===== config.mk =====
export PLATFORM = asap7
export DESIGN_NAME = hpdcache_sram_arb
export DESIGN_NICKNAME = d
export VERILOG_FILES = /design/src/rtl/hpdcache_sram_arb.sv
export SDC_FILE = /design/constraint.sdc
export NUM_CORES = 1
export LEC_CHECK = 0
export ABC_AREA = 1
export BUFFER_PORTS_ARGS = -buffer_cell BUFx2_ASAP7_75t_R
export CORE_AREA = 0.5 0.5 11.5 11.7
export CORNER = TC
export CTS_CLUSTER_SIZE = 14
export DETAILED_ROUTE_END_ITERATION = 8
export DIE_AREA = 0 0 12 12.2
export GPL_TIMING_DRIVEN = 0
export PLACE_DENSITY = 0.77
export RECOVER_POWER = 50
export SLEW_MARGIN = 10
export SYNTH_ARGS = -nofsm -noshare
export SYNTH_HDL_FRONTEND = slang
export SYNTH_SLANG_ARGS = --single-unit

===== constraint.sdc =====
# times in ps, capacitances in fF
create_clock -name clk -period 220 [get_ports clk]
set_clock_uncertainty 5 [all_clocks]
set_input_delay 0 -clock clk [delete_from_list [all_inputs] [get_ports clk]]
set_output_delay 0 -clock clk [all_outputs]
set_load 2 [all_outputs]

===== src/rtl/hpdcache_sram_arb.sv =====
// -----------------------------------------------------------------------------
// hpdcache_sram_arb
//
// Round-robin arbiter that shares one single-port 1RW SRAM macro (1-cycle
// read latency) between NREQ requesters. After reset, or on a reinit pulse
// while running, the whole array is first zero-filled, one word per cycle.
//
// Ports:
//   clk, rst_n   clock (rising edge) and asynchronous active-low reset
//   reinit       pulse in RUN: arbitrate this cycle, then restart zero-fill
//   init_done    1 while requests are accepted (state RUN)
//   req_valid    per-requester request valid
//   req_ready    per-requester grant (one-hot or zero), combinational
//   req_we       per-requester write enable
//   req_addr     packed addresses, requester i at [i*ADDR_SIZE +: ADDR_SIZE]
//   req_wdata    packed write data, requester i at [i*DATA_SIZE +: DATA_SIZE]
//   rsp_valid    one-hot read-data valid, the cycle after a granted read
//   rsp_rdata    read data shared by all requesters (SRAM pass-through)
//   sram_*       SRAM macro interface (cs/we/addr/wdata/rdata)
// -----------------------------------------------------------------------------
module hpdcache_sram_arb #(
    parameter int ADDR_SIZE = 6,
    parameter int DATA_SIZE = 64,
    parameter int DEPTH     = 2**ADDR_SIZE,
    parameter int NREQ      = 2
) (
    input  logic                      clk,
    input  logic                      rst_n,
    input  logic                      reinit,
    output logic                      init_done,
    input  logic [NREQ-1:0]           req_valid,
    output logic [NREQ-1:0]           req_ready,
    input  logic [NREQ-1:0]           req_we,
    input  logic [NREQ*ADDR_SIZE-1:0] req_addr,
    input  logic [NREQ*DATA_SIZE-1:0] req_wdata,
    output logic [NREQ-1:0]           rsp_valid,
    output logic [DATA_SIZE-1:0]      rsp_rdata,
    output logic                      sram_cs,
    output logic                      sram_we,
    output logic [ADDR_SIZE-1:0]      sram_addr,
    output logic [DATA_SIZE-1:0]      sram_wdata,
    input  logic [DATA_SIZE-1:0]      sram_rdata
);

    localparam int PTR_W = (NREQ > 1) ? $clog2(NREQ) : 1;
    localparam logic [ADDR_SIZE-1:0] LAST_ADDR = ADDR_SIZE'(DEPTH - 1);
    localparam logic [PTR_W-1:0]     LAST_REQ  = PTR_W'(NREQ - 1);
    localparam logic [NREQ-1:0]      ONE_HOT0  = {{(NREQ-1){1'b0}}, 1'b1};

    typedef enum logic {
        ST_INIT = 1'b0,
        ST_RUN  = 1'b1
    } state_t;

    state_t               state_r;
    logic [ADDR_SIZE-1:0] cnt_r;
    logic [PTR_W-1:0]     rr_r;
    logic [NREQ-1:0]      rsp_valid_r;
    logic                 init_done_r;

    logic                 run_s;
    logic                 any_valid_s;
    logic [PTR_W-1:0]     winner_s;
    logic [NREQ-1:0]      winner_oh_s;
    logic [NREQ-1:0]      rsp_next_s;

    assign run_s       = (state_r == ST_RUN);
    assign winner_oh_s = ONE_HOT0 << winner_s;

    // Round-robin search: first valid requester at or above rr_r, wrapping.
    // With nobody valid the winner defaults to requester 0 so the SRAM
    // address/data mux shows requester 0.
    always_comb begin : rr_search
        int idx;
        winner_s    = '0;
        any_valid_s = 1'b0;
        idx         = 0;
        for (int k = 0; k < NREQ; k++) begin
            idx = int'(rr_r) + k;
            if (idx >= NREQ) begin
                idx = idx - NREQ;
            end else begin
                idx = idx;
            end
            if (!any_valid_s && req_valid[idx]) begin
                any_valid_s = 1'b1;
                winner_s    = PTR_W'(idx);
            end else begin
                any_valid_s = any_valid_s;
            end
        end
    end

    // Grant and next read-response vector (reads only, RUN only).
    always_comb begin
        req_ready  = '0;
        rsp_next_s = '0;
        if (run_s && any_valid_s) begin
            req_ready = winner_oh_s;
            if (!req_we[winner_s]) begin
                rsp_next_s = winner_oh_s;
            end else begin
                rsp_next_s = '0;
            end
        end else begin
            req_ready  = '0;
            rsp_next_s = '0;
        end
    end

    // SRAM port mux: zero-fill sequencer in INIT, arbitration winner in RUN.
    always_comb begin
        sram_cs    = 1'b0;
        sram_we    = 1'b0;
        sram_addr  = '0;
        sram_wdata = '0;
        if (!run_s) begin
            sram_cs    = 1'b1;
            sram_we    = 1'b1;
            sram_addr  = cnt_r;
            sram_wdata = '0;
        end else begin
            sram_cs    = any_valid_s;
            sram_we    = any_valid_s & req_we[winner_s];
            sram_addr  = req_addr[int'(winner_s)*ADDR_SIZE +: ADDR_SIZE];
            sram_wdata = req_wdata[int'(winner_s)*DATA_SIZE +: DATA_SIZE];
        end
    end

    // State, fill counter, round-robin pointer and registered status outputs.
    always_ff @(posedge clk or negedge rst_n) begin
        if (!rst_n) begin
            state_r     <= ST_INIT;
            cnt_r       <= '0;
            rr_r        <= '0;
            rsp_valid_r <= '0;
            init_done_r <= 1'b0;
        end else begin
            case (state_r)
                ST_INIT: begin
                    rsp_valid_r <= '0;
                    if (cnt_r == LAST_ADDR) begin
                        cnt_r       <= '0;
                        state_r     <= ST_RUN;
                        init_done_r <= 1'b1;
                    end else begin
                        cnt_r       <= cnt_r + ADDR_SIZE'(1);
                    end
                end
                ST_RUN: begin
                    // A read granted in a reinit cycle still returns its data.
                    rsp_valid_r <= rsp_next_s;
                    if (any_valid_s) begin
                        rr_r <= (winner_s == LAST_REQ) ? '0 : winner_s + PTR_W'(1);
                    end else begin
                        rr_r <= rr_r;
                    end
                    if (reinit) begin
                        state_r     <= ST_INIT;
                        cnt_r       <= '0;
                        init_done_r <= 1'b0;
                    end else begin
                        state_r     <= ST_RUN;
                    end
                end
                default: begin
                    state_r     <= ST_INIT;
                    cnt_r       <= '0;
                    rsp_valid_r <= '0;
                    init_done_r <= 1'b0;
                end
            endcase
        end
    end

    assign rsp_valid = rsp_valid_r;
    assign init_done = init_done_r;
    assign rsp_rdata = sram_rdata;

endmodule


# Word-level counts from Yosys, hierarchy flattened
# Cells that the tools add are included.
op_classes:
  n_addsub: 5
  mul: 1
  magnitude_cmp: 5
  n_eq_ne: 3
  shifts: 3
  mux: 32
  bitwise_logic: 2
  n_reduce_logical: 5
op_table:
  columns: ["operator", "count"]
  rows:
  - ["$shiftx A128 B8 Y64", 1]
  - ["$lt A32 B3 Y1 const B", 2]
  - ["$mux W32", 2]
  - ["$mux W64", 1]
  - ["$mux W1", 19]
  - ["$mux W6", 3]
  - ["$pmux W6 S2", 1]
  - ["$shiftx A12 B5 Y6", 1]
  - ["$add A6 B1 Y6 const B", 1]
  - ["$eq A6 B6 Y1 const B", 1]
  - ["$mux W2", 3]
  - ["$ne A2 B2 Y1 const B", 2]
  - ["$pmux W1 S2", 2]
  - ["$pmux W2 S2", 1]
  - ["$reduce_and A2 Y1", 2]
  - ["$mul A1 B2 Y3 const B", 1]
  - ["$sub A1 B2 Y3 const B", 1]
  - ["$sub A2 B2 Y3 const B", 1]
  - ["$add A1 B1 Y2 const B", 1]
  - ["$ge A1 B2 Y1 const B", 1]
  - ["$ge A2 B2 Y1 const B", 1]
  - ["$logic_and A1 B1 Y1", 2]
  - ["$lt A1 B2 Y1 const B", 1]
  - ["$shl A1 B1 Y2 const A", 1]
  - ["4 further kinds", 4]
totals:
  register_bits: 11
  in_bits: 211
  output_inout_bits: 141
  wordCells: 61

# Longest topological paths before layout
# Gate-level depths: netlist of the first run.
depth:
  ltp_word: 14
  ltp_mapped: 6
  ltp_nobuf: 5

# Worst setup path after synthesis of the first run
# Ideal clock, no wire load.
synth_timing:
  path_type: "register to register"
  from: "register cnt_r[0]"
  to: "register cnt_r[4]"
  setup_time_ps: 18.8
  arrival_ps: 169.0
  path_slack_ps: 27.2
  stages_incl_launch_ff: 6
  synth_period_minus_slack_ps: 192.8
  cell_sequence: "DFFASRHQNx1 > NOR2x1 > NAND2x2 > NOR2x1 > NAND2x1 > AND2x2"
synth_between:
  elab_chain_cells: 3
  word_cells_on_any_way: 4
synth_rtl:
  columns: ["item", "line_no", "source"]
  rows:
  - ["start: declaration", "56", "logic [ADDR_SIZE-1:0] cnt_r;"]
  - ["start signal: assignment", "147", "cnt_r <= cnt_r + ADDR_SIZE'(1);"]
  - ["$add A6 B1 Y6 / $eq A6 B6 Y1 (equally long branches)", "147, 142", null]
  - ["$mux W6 *", "142", "if (cnt_r == LAST_ADDR) begin"]
  - ["$pmux W6 S2 *", "139", "case (state_r)"]
# Every way passes the cells marked *; elsewhere a longest branch is shown, timed or not.
# A chain may end at the register's enable or synchronous reset.

# Worst setup path after layout of the first run
layout_timing:
  from: "register rr_r"
  to: "output port sram_wdata[42]"
layout_between:
  elab_chain_cells: 11
  word_cells_on_any_way: 20
layout_rtl:
  columns: ["item", "line_no", "source"]
  rows:
  - ["start: declaration", "57", "logic [PTR_W-1:0] rr_r;"]
  - ["start signal: assignment", "154", "rr_r <= (winner_s == LAST_REQ) ? '0 : winner_s + PTR_W'(1);"]
  - ["start signal: assignment", "156", "rr_r <= rr_r;"]
  - ["$sub A1 B2 Y3 / $ge A1 B2 Y1 (equally long branches)", "81, 80", null]
  - ["$mux W32", "80", "if (idx >= NREQ) begin"]
  - ["$mux W1 (implied by the code) (3 in a row)", "85", "if (!any_valid_s && req_valid[idx]) begin"]
  - ["$mux W1", "85", null]
  - ["$logic_not A1 Y1", "85", null]
  - ["$logic_and A1 B1 Y1", "85", null]
  - ["$mux W1 *", "85", null]
  - ["$shiftx A128 B8 Y64 *", "126", "sram_wdata = req_wdata[int'(winner_s)*DATA_SIZE +: DATA_SIZE];"]
  - ["$mux W64 *", "117", "if (!run_s) begin"]
  - ["end: declaration", "41", "output logic [DATA_SIZE-1:0] sram_wdata,"]
# Every way passes the cells marked *; elsewhere a longest branch is shown, timed or not. The select of a mux whose other input is x is not followed.

==> Flow_metrics.wiki, run 1 <==
{| class="wikitable"
! Metric !! Value
|-
| Outcome || finished, violations left
|-
| Violated checks || negative setup slack
|-
| TritonCTS clock tree || done
|-
| First-pass detailed-route iteration total || 2
|-
| Leakage || 62.2 nW
|-
| Setup violations, final || 74
|-
| Maximum VDD drop || 4800 µV
|-
| Post-Place Worst Slack || 11.4 ps
|-
| Transition at the pin with the smallest max-transition slack || 62.8 ps
|-
| Number of global-route vias before repair || 4585
|-
| Highest achievable clock rate || 3.88 GHz
|-
| Cell area after layout || 65.9 µm²
|-
| Leftover overflow at the end of global routing || 0
|-
| Floorplan die height || 12.2 µm
|-
| H-tree lvl count || 1
|-
| Final weighted congestion in routability-driven placement || 0.551
|-
| Setup repair after global routing missed its margin || true
|-
| Setup TNS || -2516 ps
|-
| Post-synthesis cell area || 38.9 µm²
|-
| Routed vias || 4442
|-
| Share of synthesized area occupied by flip-flops and latches || 0.107
|-
| Full die area || 146 µm²
|-
| Clock edge transition at the registers on the reported setup and hold paths || 16 ps
|-
| Power density normalized to cell area || 13600 nW/µm²
|-
| Classification of the worst-slack hold path || input pin to flop
|-
| Pin count of the biggest net entering global routing || 12
|-
| First-pass GRT wire length || 2000 µm
|-
| Synthesis warning total || 1
|-
| Most area-hungry cell type in the Yosys netlist || NAND2x1_ASAP7_75t_R
|-
| Startpoint of the lowest-slack hold path || req_valid[0]
|-
| Number of CTS-inserted buffers || 3
|-
| Core ar. || 121 µm²
|-
| PnR worst setup slack || -37.9 ps
|-
| Clock Latency Late Sink || 48 ps
|-
| Number of synthesized register bits || 11
|-
| Layout cell share with drive strength beyond 1 || 0.594
|-
| Type of element launching the critical path || flop
|-
| Period utilization || 1.17
|-
| Top-area cell type share of the netlist area || 0.306
|-
| Final Max Slew Viols || 0
|-
| Half-perimeter wire length after detailed placement || 1110 µm
|-
| Detailed-route wire length || 1270 µm
|-
| R2R cell count || 7
|-
| Multi-input gate area || 25.0 µm²
|-
| Worst max-slew margin expressed relative to the limit || 0.804
|-
| Mapped Avg Cell Area || 0.104 µm²
|-
| Layout fillers || 646
|-
| Buffer type at the clock tree root || BUFx4_ASAP7_75t_R
|-
| Worst flop-to-flop path endpoint || rsp_valid[0]
|-
| DRT iter0 DRCs || 30
|-
| Critical path start-end classification || flop to output port
|-
| NumNets Final || 904
|-
| Count of max-cap constraint violations || 0
|-
| I/O pin cnt || 352
|-
| Worst-case register-to-register setup slack || -0.6 ps
|-
| R2R Path Start || rr_r
|-
| Starting density of the core || 0.322
|-
| Synth cell types || 24
|-
| Slowest cell on the critical path || DFFASRHQNx1_ASAP7_75t_R
|-
| Crit-path max cell delay || 60 ps
|-
| Post-synthesis to final-layout area growth || 69.2%
|-
| Top post-synthesis cells by area || NAND2x1_ASAP7_75t_R, AOI21x1_ASAP7_75t_R, BUFx2_ASAP7_75t_R
|-
| Setup crit end kind || output port
|-
| Critical path destination || sram_wdata[42]
|-
| Post-detailed-route via-to-cell ratio || 5.74
|-
| Crit path DAT || 253 ps
|-
| Drc violations || 0
|-
| Deepest clock path buffer count || 2
|-
| Post-detailed-placement cell area || 62.7 µm²
|-
| Horizontal die dimension || 12 µm
|-
| Chain of cells forming the critical path || INVx1 > OA21x2 > BUFx6f > BUFx12f > NAND2x1 > AOI21x1 > BUFx3
|-
| Maximum fanout count along the critical path || 10
|-
| Routed wire per std cell || 1.64 µm
|-
| Footprint of the flip-flops and latches || 4.17 µm²
|-
| Number of buffer cells added on primary ports || 287
|-
| Global router's overall resource usage || 0.101
|-
| Total count of hold-check failures in the final report || 0
|-
| Shortest period the worst path allows || 258 ps
|-
| Launch point of the critical path || rr_r
|-
| Post-synthesis cell count || 375
|-
| Required time at the endpoint of the critical path || 215 ps
|-
| Std cell rows || 41
|-
| CTS Sinks || 11
|-
| Antenna-violating nets left || 0
|-
| Antenna diode count || 0
|}
==> area by class of cell <==
class	count	share of cell area
buffer	91	0.136
clock buffer	4	0.00576
inverter	18	0.0128
multi-input combinational	254	0.380
sequential	11	0.0633
tap	82	0.0363
tie	11	0.00731
timing repair buffer	303	0.358
==> per-stage QoR <==
step | utilization | std cells | hold slack, ps | power, mW
global placement | 0.519 | 754 | -0.936 | 0.789
global route | 0.545 | 774 | 5.53 | 0.934
CTS | 0.540 | 771 | 4.34 | 0.883
floorplan | - | 385 | -26.2 | 0.602
finish | 0.545 | 774 | 4.50 | 0.895
detailed placement | 0.519 | 754 | -0.243 | 0.796
==> cell families (layout without fill, tap and decap cells) <==
| kind of cell | Yosys count | count (layout) | share of synthesized area |
|---|---|---|---|
| simple gates | 164 | 164 | 0.378 |
| buf+inv | 109 | 416 | 0.250 |
| compound gates | 90 | 90 | 0.263 |
| flops | 11 | 11 | 0.107 |
| other cells | 1 | 11 | 0.00112 |
==> registers in the layout, summed over array words and instances, names as in the netlist <==
signal and cells:
cnt_r 6, rsp_valid 2, init_done 1, rr_r 1, run_s 1
==> cell usage in the layout (no fill, tap or decap) <==
cell type,count
BUFx6f_ASAP7_75t_R,13
DFFASRHQNx1_ASAP7_75t_R,11
OAI21x1_ASAP7_75t_R,13
AO21x1_ASAP7_75t_R,7
NAND2x1_ASAP7_75t_R,135
BUFx3_ASAP7_75t_R,78
AND3x4_ASAP7_75t_R,1
NAND2x2_ASAP7_75t_R,2
AND3x1_ASAP7_75t_R,1
NAND3x1_ASAP7_75t_R,1
NOR3x1_ASAP7_75t_R,1
BUFx4_ASAP7_75t_R,3
INVx2_ASAP7_75t_R,1
TIEHIx1_ASAP7_75t_R,11
INVx1_ASAP7_75t_R,16
BUFx4f_ASAP7_75t_R,1
NOR2x1_ASAP7_75t_R,17
BUFx2_ASAP7_75t_R,294
AND2x2_ASAP7_75t_R,3
BUFx12f_ASAP7_75t_R,9
INVx4_ASAP7_75t_R,1
AOI21x1_ASAP7_75t_R,67
NOR2x2_ASAP7_75t_R,1
OR2x2_ASAP7_75t_R,1
OR3x1_ASAP7_75t_R,1
OA21x2_ASAP7_75t_R,3
==> routing by layer <==
metal / global-route usage / vias to the layer above / wire, µm
M1: - / 1732 / -
M2: 0.211 / 2072 / 412
M3: 0.196 / 443 / 554
M4: 0.0458 / 195 / 184
M5: 0.0427 / 0 / 121
M6: 0 / 0 / 0
M7: 0 / - / 0
==> how the worst min path moves through the flow <==
stage                         endpoint  slack (ps)  cells past startpoint
after floorplan               cnt_r[0]         -26                      0
after global placement       init_done        -0.9                      1
after detailed placement     init_done        -0.2                      1
after CTS                         rr_r           4                      4
after global routing      rsp_valid[0]           6                      5
final                             rr_r           5                      4
==> cells in the mapped netlist <==
cell                     count
OA21x2_ASAP7_75t_R           3
OR2x2_ASAP7_75t_R            1
INVx2_ASAP7_75t_R            1
BUFx2_ASAP7_75t_R           72
NOR2x1_ASAP7_75t_R          17
DFFASRHQNx1_ASAP7_75t_R     11
BUFx3_ASAP7_75t_R            1
BUFx12f_ASAP7_75t_R          8
AND2x2_ASAP7_75t_R           3
BUFx6f_ASAP7_75t_R          10
NAND2x2_ASAP7_75t_R          1
TIEHIx1_ASAP7_75t_R          1
NOR3x1_ASAP7_75t_R           1
AND3x1_ASAP7_75t_R           1
OR3x1_ASAP7_75t_R            1
AO21x1_ASAP7_75t_R           7
OAI21x1_ASAP7_75t_R         13
NAND2x1_ASAP7_75t_R        136
INVx1_ASAP7_75t_R           16
AND3x4_ASAP7_75t_R           1
NAND3x1_ASAP7_75t_R          1
NOR2x2_ASAP7_75t_R           1
INVx4_ASAP7_75t_R            1
AOI21x1_ASAP7_75t_R         67
==> critical path, delay by kind of cell (launching register included) <==
family,cells,cell delay (ps)
AND/OR/NAND/NOR,1,10
AO/OA/AOI/OAI,2,43
flip-flops,1,60
buffers and inverters,4,87
==> what timing repair did <==
action                     4_1_cts  5_1_grt
hold endpoints to repair        17        0
pin swaps                        2        1
hold buffers                    10        0
setup endpoints to repair       73       73
gates cloned                     1        1
setup buffers                    2        2
resized for setup               69       17
==> power by group <==
part	total (mW)	internal [mW]	switching (mW)
registers	0.111	0.0913	0.0200
logic	0.735	0.344	0.391
clock network	0.0490	0.0289	0.0201
(Power assumes the default switching activity.)
==> run 2: changes to the inputs <==
- PLACE_DENSITY: 0.77 -> default
- PLACE_DENSITY_LB_ADDON: default -> 0.1
==> run 2 against run 1 <==
- worst setup slack improved by 0.79 ps
- core utilization rose by 0.37 points
- clock-buffer cell count did not move
- final cell count rose by 0.52%
- via count fell by 1.4%
- total power rose by 0.74%
- global-route usage fell by 0.49 points
- highest routed layer unchanged
- sequential share of layout area barely moved
- combinational power rose by 1%
- die area did not move
- the run still ends with negative setup slack unresolved
- register-to-register slack improved by 5 ps
==> Flow_metrics.wiki, run 2 (same netlist as run 1, synthesis figures left out) <==
{| class="wikitable"
! Metric !! Value
|-
| Critical path start-end classification || flop to output port
|-
| Switching power summed over all nets || 0.429 mW (-0.46%)
|-
| Post-detailed-placement cell area || 62.7 µm² (unchanged)
|-
| Violated checks || negative setup slack
|-
| Maximum fanout count along the critical path || 6 (-4)
|-
| PnR worst setup slack || -37.1 ps (+0.795 ps)
|-
| Full die area || 146 µm² (unchanged)
|-
| I/O pin cnt || 352 (unchanged)
|-
| Layout fillers || 731 (+13%)
|-
| Worst flop-to-flop path endpoint || cnt_r[4]
|-
| DRT iter0 DRCs || 33 (+10%)
|-
| M4 Usage GRT || 0.0386 (-0.00723)
|-
| Launch point of the critical path || rr_r
|-
| Outcome || finished, violations left
|-
| Global routing usage on M3 || 0.191 (-0.00500)
|-
| Worst-case register-to-register setup slack || 5 ps (+5 ps)
|-
| Net Sw Frac || 0.476 (-0.00576)
|-
| First-pass GRT wire length || 1910 µm (-4.8%)
|-
| Slowest cell on the critical path || DFFASRHQNx1_ASAP7_75t_R
|-
| Drc violations || 0 (unchanged)
|-
| Type of element launching the critical path || flop
|-
| Crit-path max cell delay || 60 ps (about the same)
|-
| Horizontal die dimension || 12 µm (unchanged)
|-
| M2 layer usage reported by global route || 0.191 (-0.0202)
|-
| Critical path destination || sram_addr[0]
|-
| Crit path buffers/inverters || 4 (unchanged)
|-
| R2R cell count || 7 (unchanged)
|-
| Final Max Slew Viols || 0 (unchanged)
|-
| Setup repair after global routing missed its margin || true
|-
| Cell area after layout || 66.3 µm² (+0.69%)
|-
| Deepest clock path buffer count || 2 (unchanged)
|-
| Chain of cells forming the critical path || INVx1 > OA21x2 > BUFx12f > BUFx6f > NAND2x1 > AOI21x1 > BUFx2
|-
| Count of max-cap constraint violations || 0 (unchanged)
|-
| NumNets Final || 908 (+0.44%)
|-
| Number of global-route vias before repair || 4534 (-1.1%)
|-
| Share of power burned in registers || 0.122 (-0.002)
|-
| Transition at the pin with the smallest max-transition slack || 63.6 ps (+0.818 ps)
|-
| Register bank with the most flops || cnt_r
|-
| Power density normalized to cell area || 13600 nW/µm² (about the same)
|-
| H-tree lvl count || 1 (unchanged)
|-
| Antenna diode count || 0 (unchanged)
|-
| Post-detailed-route via-to-cell ratio || 5.63 (-1.9%)
|-
| Post-Place Worst Slack || 13.4 ps (+2.00 ps)
|-
| Most frequent cells in the layout || BUFx2_ASAP7_75t_R, NAND2x1_ASAP7_75t_R, BUFx3_ASAP7_75t_R
|-
| Part of the power in the clock network || 0.055 (about the same)
|-
| Shortest period the worst path allows || 257 ps (-0.794 ps)
|-
| Final weighted congestion in routability-driven placement || 0.527 (-4.5%)
|-
| TritonCTS clock tree || done
|-
| Number of flip-flops in the largest register || 6 (unchanged)
|-
| Combinational fraction of design power || 0.823 (+0.002)
|-
| Antenna-violating nets left || 0 (unchanged)
|-
| Cell family with most CP delay || buffers and inverters
|-
| Global router's overall resource usage || 0.0960 (-0.00487)
|-
| Routed vias || 4378 (-1.4%)
|-
| Std cell rows || 41 (unchanged)
|-
| Most utilized layer in the global route result || M2
|-
| First-pass detailed-route iteration total || 3 (+1)
|-
| Total count of hold-check failures in the final report || 0 (unchanged)
|-
| R2R Path Start || run_s
|-
| Layout cell share with drive strength beyond 1 || 0.596 (+0.00233)
|-
| Required time at the endpoint of the critical path || 215 ps (about the same)
|-
| Pin count of the biggest net entering global routing || 12 (unchanged)
|-
| Setup crit end kind || output port
|-
| Most frequent standard cell in the layout excluding fill and tap cells || BUFx2_ASAP7_75t_R
|-
| Core ar. || 121 µm² (unchanged)
|-
| Half-perimeter wire length after detailed placement || 1030 µm (-6.9%)
|-
| Number of buffer cells added on primary ports || 287 (unchanged)
|-
| Buffer type at the clock tree root || BUFx4_ASAP7_75t_R
|-
| Clock edge transition at the registers on the reported setup and hold paths || 16 ps (about the same)
|-
| Detailed-route wire length || 1210 µm (-5.2%)
|-
| Clock Latency Late Sink || 48 ps (about the same)
|-
| Number of CTS-inserted buffers || 3 (unchanged)
|-
| Starting density of the core || 0.322 (unchanged)
|-
| M2 Wirelength || 380 µm (-7.8%)
|-
| Worst max-slew margin expressed relative to the limit || 0.801 (-0.00256)
|-
| M3 layer wire length in the routed design || 531 µm (-4.2%)
|-
| Period utilization || 1.17 (-0.00361)
|-
| Routed wire per std cell || 1.55 µm (-5.7%)
|-
| Leftover overflow at the end of global routing || 0 (unchanged)
|-
| Leakage || 63.2 nW (+1.6%)
|-
| Highest achievable clock rate || 3.89 GHz (+0.31%)
|-
| Floorplan die height || 12.2 µm (unchanged)
|-
| Internal power contribution || 0.473 mW (+1.9%)
|-
| Maximum VDD drop || 4930 µV (+2.7%)
|-
| Crit path DAT || 252 ps (about the same)
|-
| Crit path depth || 7 (unchanged)
|-
| Setup violations, final || 73 (-1.4%)
|-
| Post-synthesis to final-layout area growth || 70.3%
|-
| Classification of the worst-slack hold path || input pin to flop
|-
| M4 Routed Length || 149 µm (-19%)
|-
| CTS Sinks || 11 (unchanged)
|}
[run 2: area by class of cell]
class	instances	area, µm²	area share
tie cells	11	0.481	0.00726
inverters	18	0.846	0.0128
plain buffers	91	9.08	0.137
clock buffers	4	0.379	0.00572
well taps	82	2.39	0.0361
repair buffers	307	23.9	0.361
multi-input cells	254	25.0	0.378
flip-flops and latches	11	4.17	0.0629
[run 2: repair_timing]
item / 4_1_cts / 5_1_grt
pin swaps: 2 / 3
hold buffers: 10 / 0
resized for setup: 78 / 7
setup endpoints to repair: 73 / 74
setup buffers: 4 / 4
endpoints found under the hold margin: 17 / 0
cloned: 2 / 0
[run 2: how the worst min path moves through the flow]
| stage | from | end | slack [ps] | cells past startpoint |
|---|---|---|---|---|
| floorplan | rst_n | cnt_r[0] | -26 | 0 |
| global placement | rst_n | cnt_r[2] | 0.2 | 1 |
| detailed placement | rst_n | cnt_r[2] | 0.7 | 1 |
| CTS | req_valid[0] | rr_r | 3 | 4 |
| global route | req_we[0] | rsp_valid[0] | 4 | 5 |
| finish | req_we[0] | rsp_valid[0] | 4 | 5 |
[run 2: per-stage QoR]
stage	power (mW)	util	setup TNS [ps]	cells	hold WS (ps)
after global placement	0.788	0.519	0	754	0.188
after CTS	0.894	0.544	-2481	774	3.31
after floorplan	0.602	-	0	385	-26.2
after detailed placement	0.793	0.519	0	754	0.687
final	0.902	0.549	-2478	778	3.57
after global routing	0.941	0.549	-3097	778	3.78
[run 2: worst reg2reg max path, delay by kind of cell, from the launching register on]
family / cells / stage delay [ps]
simple gates: 4 / 72
buf+inv: 3 / 61
flops: 1 / 60
[run 2: metal layers]
layer,vias to the layer above,share of wire
M7,-,0
M6,0,0
M5,0,0.12
M4,212,0.12
M3,408,0.44
M2,2018,0.31
M1,1740,-
[run 2: power by group through the flow]
stage | logic [mW] | registers [mW] | clock network (mW)
3_3_place_gp | 0.677 | 0.111 | 0
6_report | 0.742 | 0.110 | 0.0499
5_1_grt | 0.777 | 0.111 | 0.0529
2_1_floorplan | 0.493 | 0.110 | 0
4_1_cts | 0.733 | 0.110 | 0.0510
3_5_place_dp | 0.681 | 0.112 | 0
==> run 3: changes to the inputs <==
- TNS_END_PERCENT: default -> 30
==> run 3 against run 2 <==
- the run still ends with negative setup slack unresolved
- clock power increased by 1%
- total power decreased by 2.3%
- clock-buffer cell count unchanged
- die area unchanged
- first-iteration DRC count decreased by 3.0%
- critical path depth unchanged
- non-clock buffer count decreased by 6
- global-route usage about the same
- sequential share of layout area increased by 0.078 points
- worst hold slack got worse by 0.094 ps
- flip-flop and latch count unchanged
- critical path type unchanged
==> Flow_metrics.wiki, run 3 (same netlist as run 1, synthesis figures left out) <==
{| class="wikitable"
! Metric !! Value
|-
| Worst flop-to-flop path endpoint || cnt_r[4]
|-
| Power density normalized to cell area || 13500 nW/µm² (-1.1%)
|-
| Crit path buffers/inverters || 4 (unchanged)
|-
| Worst-case register-to-register setup slack || 12 ps (+8 ps)
|-
| Setup crit end kind || output port
|-
| Routed wire per std cell || 1.55 µm (+0.19%)
|-
| Highest achievable clock rate || 3.89 GHz (about the same)
|-
| Slowest cell on the critical path || DFFASRHQNx1_ASAP7_75t_R
|-
| Buffer type at the clock tree root || BUFx4_ASAP7_75t_R
|-
| R2R Path Start || cnt_r[0]
|-
| Pin count of the biggest net entering global routing || 12 (unchanged)
|-
| Type of element launching the critical path || flop
|-
| First-pass GRT wire length || 1910 µm (-0.16%)
|-
| Horizontal die dimension || 12 µm (unchanged)
|-
| Clock Latency Late Sink || 48 ps (about the same)
|-
| Detailed-route wire length || 1200 µm (-0.58%)
|-
| Highest Signal Layer || M5
|-
| Layout cell share with drive strength beyond 1 || 0.591 (-0.00496)
|-
| Required time at the endpoint of the critical path || 215 ps (about the same)
|-
| Core ar. || 121 µm² (unchanged)
|-
| Antenna diode count || 0 (unchanged)
|-
| CTS Sinks || 11 (unchanged)
|-
| Setup repair after global routing missed its margin || true
|-
| Chain of cells forming the critical path || INVx1 > OA21x2 > BUFx12f > BUFx6f > NAND2x1 > AOI21x1 > BUFx2
|-
| Setup TNS || -2483 ps (-4.57 ps)
|-
| Floorplan die height || 12.2 µm (unchanged)
|-
| Final Total Pwr || 0.881 mW (-2.3%)
|-
| Deepest clock path buffer count || 2 (unchanged)
|-
| Outcome || finished, violations left
|-
| Leftover overflow at the end of global routing || 0 (unchanged)
|-
| Post-synthesis to final-layout area growth || 68.2%
|-
| Half-perimeter wire length after detailed placement || 1030 µm (unchanged)
|-
| Startpoint of the lowest-slack hold path || req_we[0]
|-
| Instance count along the most critical hold path || 5 (unchanged)
|-
| M2 Wirelength || 368 µm (-3.2%)
|-
| Number of CTS-inserted buffers || 3 (unchanged)
|-
| Most frequent standard cell in the layout excluding fill and tap cells || BUFx2_ASAP7_75t_R
|-
| I/O pin cnt || 352 (unchanged)
|-
| Global router's overall resource usage || 0.0959 (about the same)
|-
| Maximum fanout count along the critical path || 6 (unchanged)
|-
| DRT iter0 DRCs || 32 (-3.0%)
|-
| Number of buffer cells added on primary ports || 287 (unchanged)
|-
| Period utilization || 1.17 (about the same)
|-
| Number of flip-flops in the largest register || 6 (unchanged)
|-
| Critical path start-end classification || flop to output port
|-
| Violated checks || negative setup slack
|-
| H-tree lvl count || 1 (unchanged)
|-
| Starting density of the core || 0.322 (unchanged)
|-
| Drc violations || 0 (unchanged)
|-
| Setup violations, final || 73 (unchanged)
|-
| Leakage || 61.5 nW (-2.7%)
|-
| Count of max-cap constraint violations || 0 (unchanged)
|-
| Crit path DAT || 252 ps (about the same)
|-
| Worst max-slew margin expressed relative to the limit || 0.801 (about the same)
|-
| Most frequent cells in the layout || BUFx2_ASAP7_75t_R, NAND2x1_ASAP7_75t_R, BUFx3_ASAP7_75t_R
|-
| Final Max Slew Viols || 0 (unchanged)
|-
| M3 layer wire length in the routed design || 531 µm (unchanged)
|-
| Cell family with most CP delay || buffers and inverters
|-
| Post-detailed-route via-to-cell ratio || 5.59 (-0.70%)
|-
| Shortest period the worst path allows || 257 ps (-0.0404 ps)
|-
| Clock edge transition at the registers on the reported setup and hold paths || 16 ps (about the same)
|-
| Full die area || 146 µm² (unchanged)
|-
| Antenna-violating nets left || 0 (unchanged)
|-
| Crit-path max cell delay || 60 ps (about the same)
|-
| M4 Routed Length || 154 µm (+3.4%)
|-
| Final weighted congestion in routability-driven placement || 0.527 (unchanged)
|-
| Routed vias || 4314 (-1.5%)
|-
| Register bank with the most flops || cnt_r
|-
| Std cell rows || 41 (unchanged)
|-
| First-pass detailed-route iteration total || 3 (unchanged)
|-
| TritonCTS clock tree || done
|-
| Transition at the pin with the smallest max-transition slack || 63.7 ps (+0.0902 ps)
|-
| Maximum VDD drop || 5020 µV (+2.0%)
|-
| Classification of the worst-slack hold path || input pin to flop
|-
| Layout fillers || 729 (-0.27%)
|-
| R2R cell count || 5 (-2)
|-
| Total count of hold-check failures in the final report || 0 (unchanged)
|-
| NumNets Final || 902 (-0.66%)
|-
| Number of global-route vias before repair || 4513 (-0.46%)
|-
| PnR worst setup slack || -37.1 ps (+0.0404 ps)
|-
| Destination of the worst hold path || rsp_valid[0]
|}
## run 3: cell types whose count changed in the layout (fill, tap and decap cells not counted), sizes merged
| cell | previous run | this run |
|---|---|---|
| BUF | 402 | 396 |
## run 3: timing repair
item,in CTS,in global routing
endpoints found under the setup margin,73,74
setup buffers,1,1
hold buffers,10,0
resized for setup,76,1
gates cloned,2,0
pin swaps,1,0
endpoints found under the hold margin,17,0
## run 3: power by group
part           leakage (nW)  internal [mW]  total, mW  switching, mW
combinational          59.2          0.337      0.721          0.384
clock                 0.426         0.0290     0.0506         0.0216
sequential             1.87         0.0912      0.110         0.0188
## run 3: worst max path at each step
| stage | start | to | slack (ps) | cells past startpoint |
|---|---|---|---|---|
| 3_3_place_gp | run_s | sram_addr[3] | 15 | 6 |
| 5_1_grt | rr_r | sram_wdata[22] | -47 | 7 |
| 2_1_floorplan | cnt_r[0] | cnt_r[4] | 27 | 5 |
| 4_1_cts | rr_r | sram_addr[0] | -37 | 7 |
| 6_report | rr_r | sram_addr[0] | -37 | 7 |
| 3_5_place_dp | run_s | sram_addr[3] | 13 | 6 |
## run 3: tightest hold or removal path: cells and delay by family
family | cells | cell delay [ps]
buf+inv | 4 | 52
simple gates | 1 | 19
## run 3: final cells by class
class	count	area, µm²	area share
flip-flops and latches	11	4.17	0.0637
plain buffers	91	9.08	0.139
multi-input cells	254	25.0	0.381
clock buffers	4	0.379	0.00579
inverters	18	0.846	0.0129
well taps	82	2.39	0.0365
tie cells	11	0.481	0.00735
repair buffers	301	23.2	0.354
## run 3: routing by layer
layer | global-route usage | up-vias
M7 | 0 | -
M6 | 0 | 0
M5 | 0.0505 | 0
M4 | 0.0386 | 214
M3 | 0.190 | 404
M2 | 0.192 | 1968
M1 | - | 1728
## run 3: per-stage QoR
| stage | instance area (µm²) | hold WS [ps] | worst slack (ps) | cells | util |
|---|---|---|---|---|---|
| after floorplan | 39.4 | -26.2 | 27.2 | 385 | - |
| after global placement | 62.7 | 0.188 | 14.7 | 754 | 0.519 |
| after detailed placement | 62.7 | 0.687 | 13.4 | 754 | 0.519 |
| after global routing | 65.5 | 3.78 | -46.7 | 772 | 0.542 |
| final | 65.5 | 3.48 | -37.1 | 772 | 0.542 |
| after CTS | 65.4 | 3.02 | -36.9 | 771 | 0.542 |
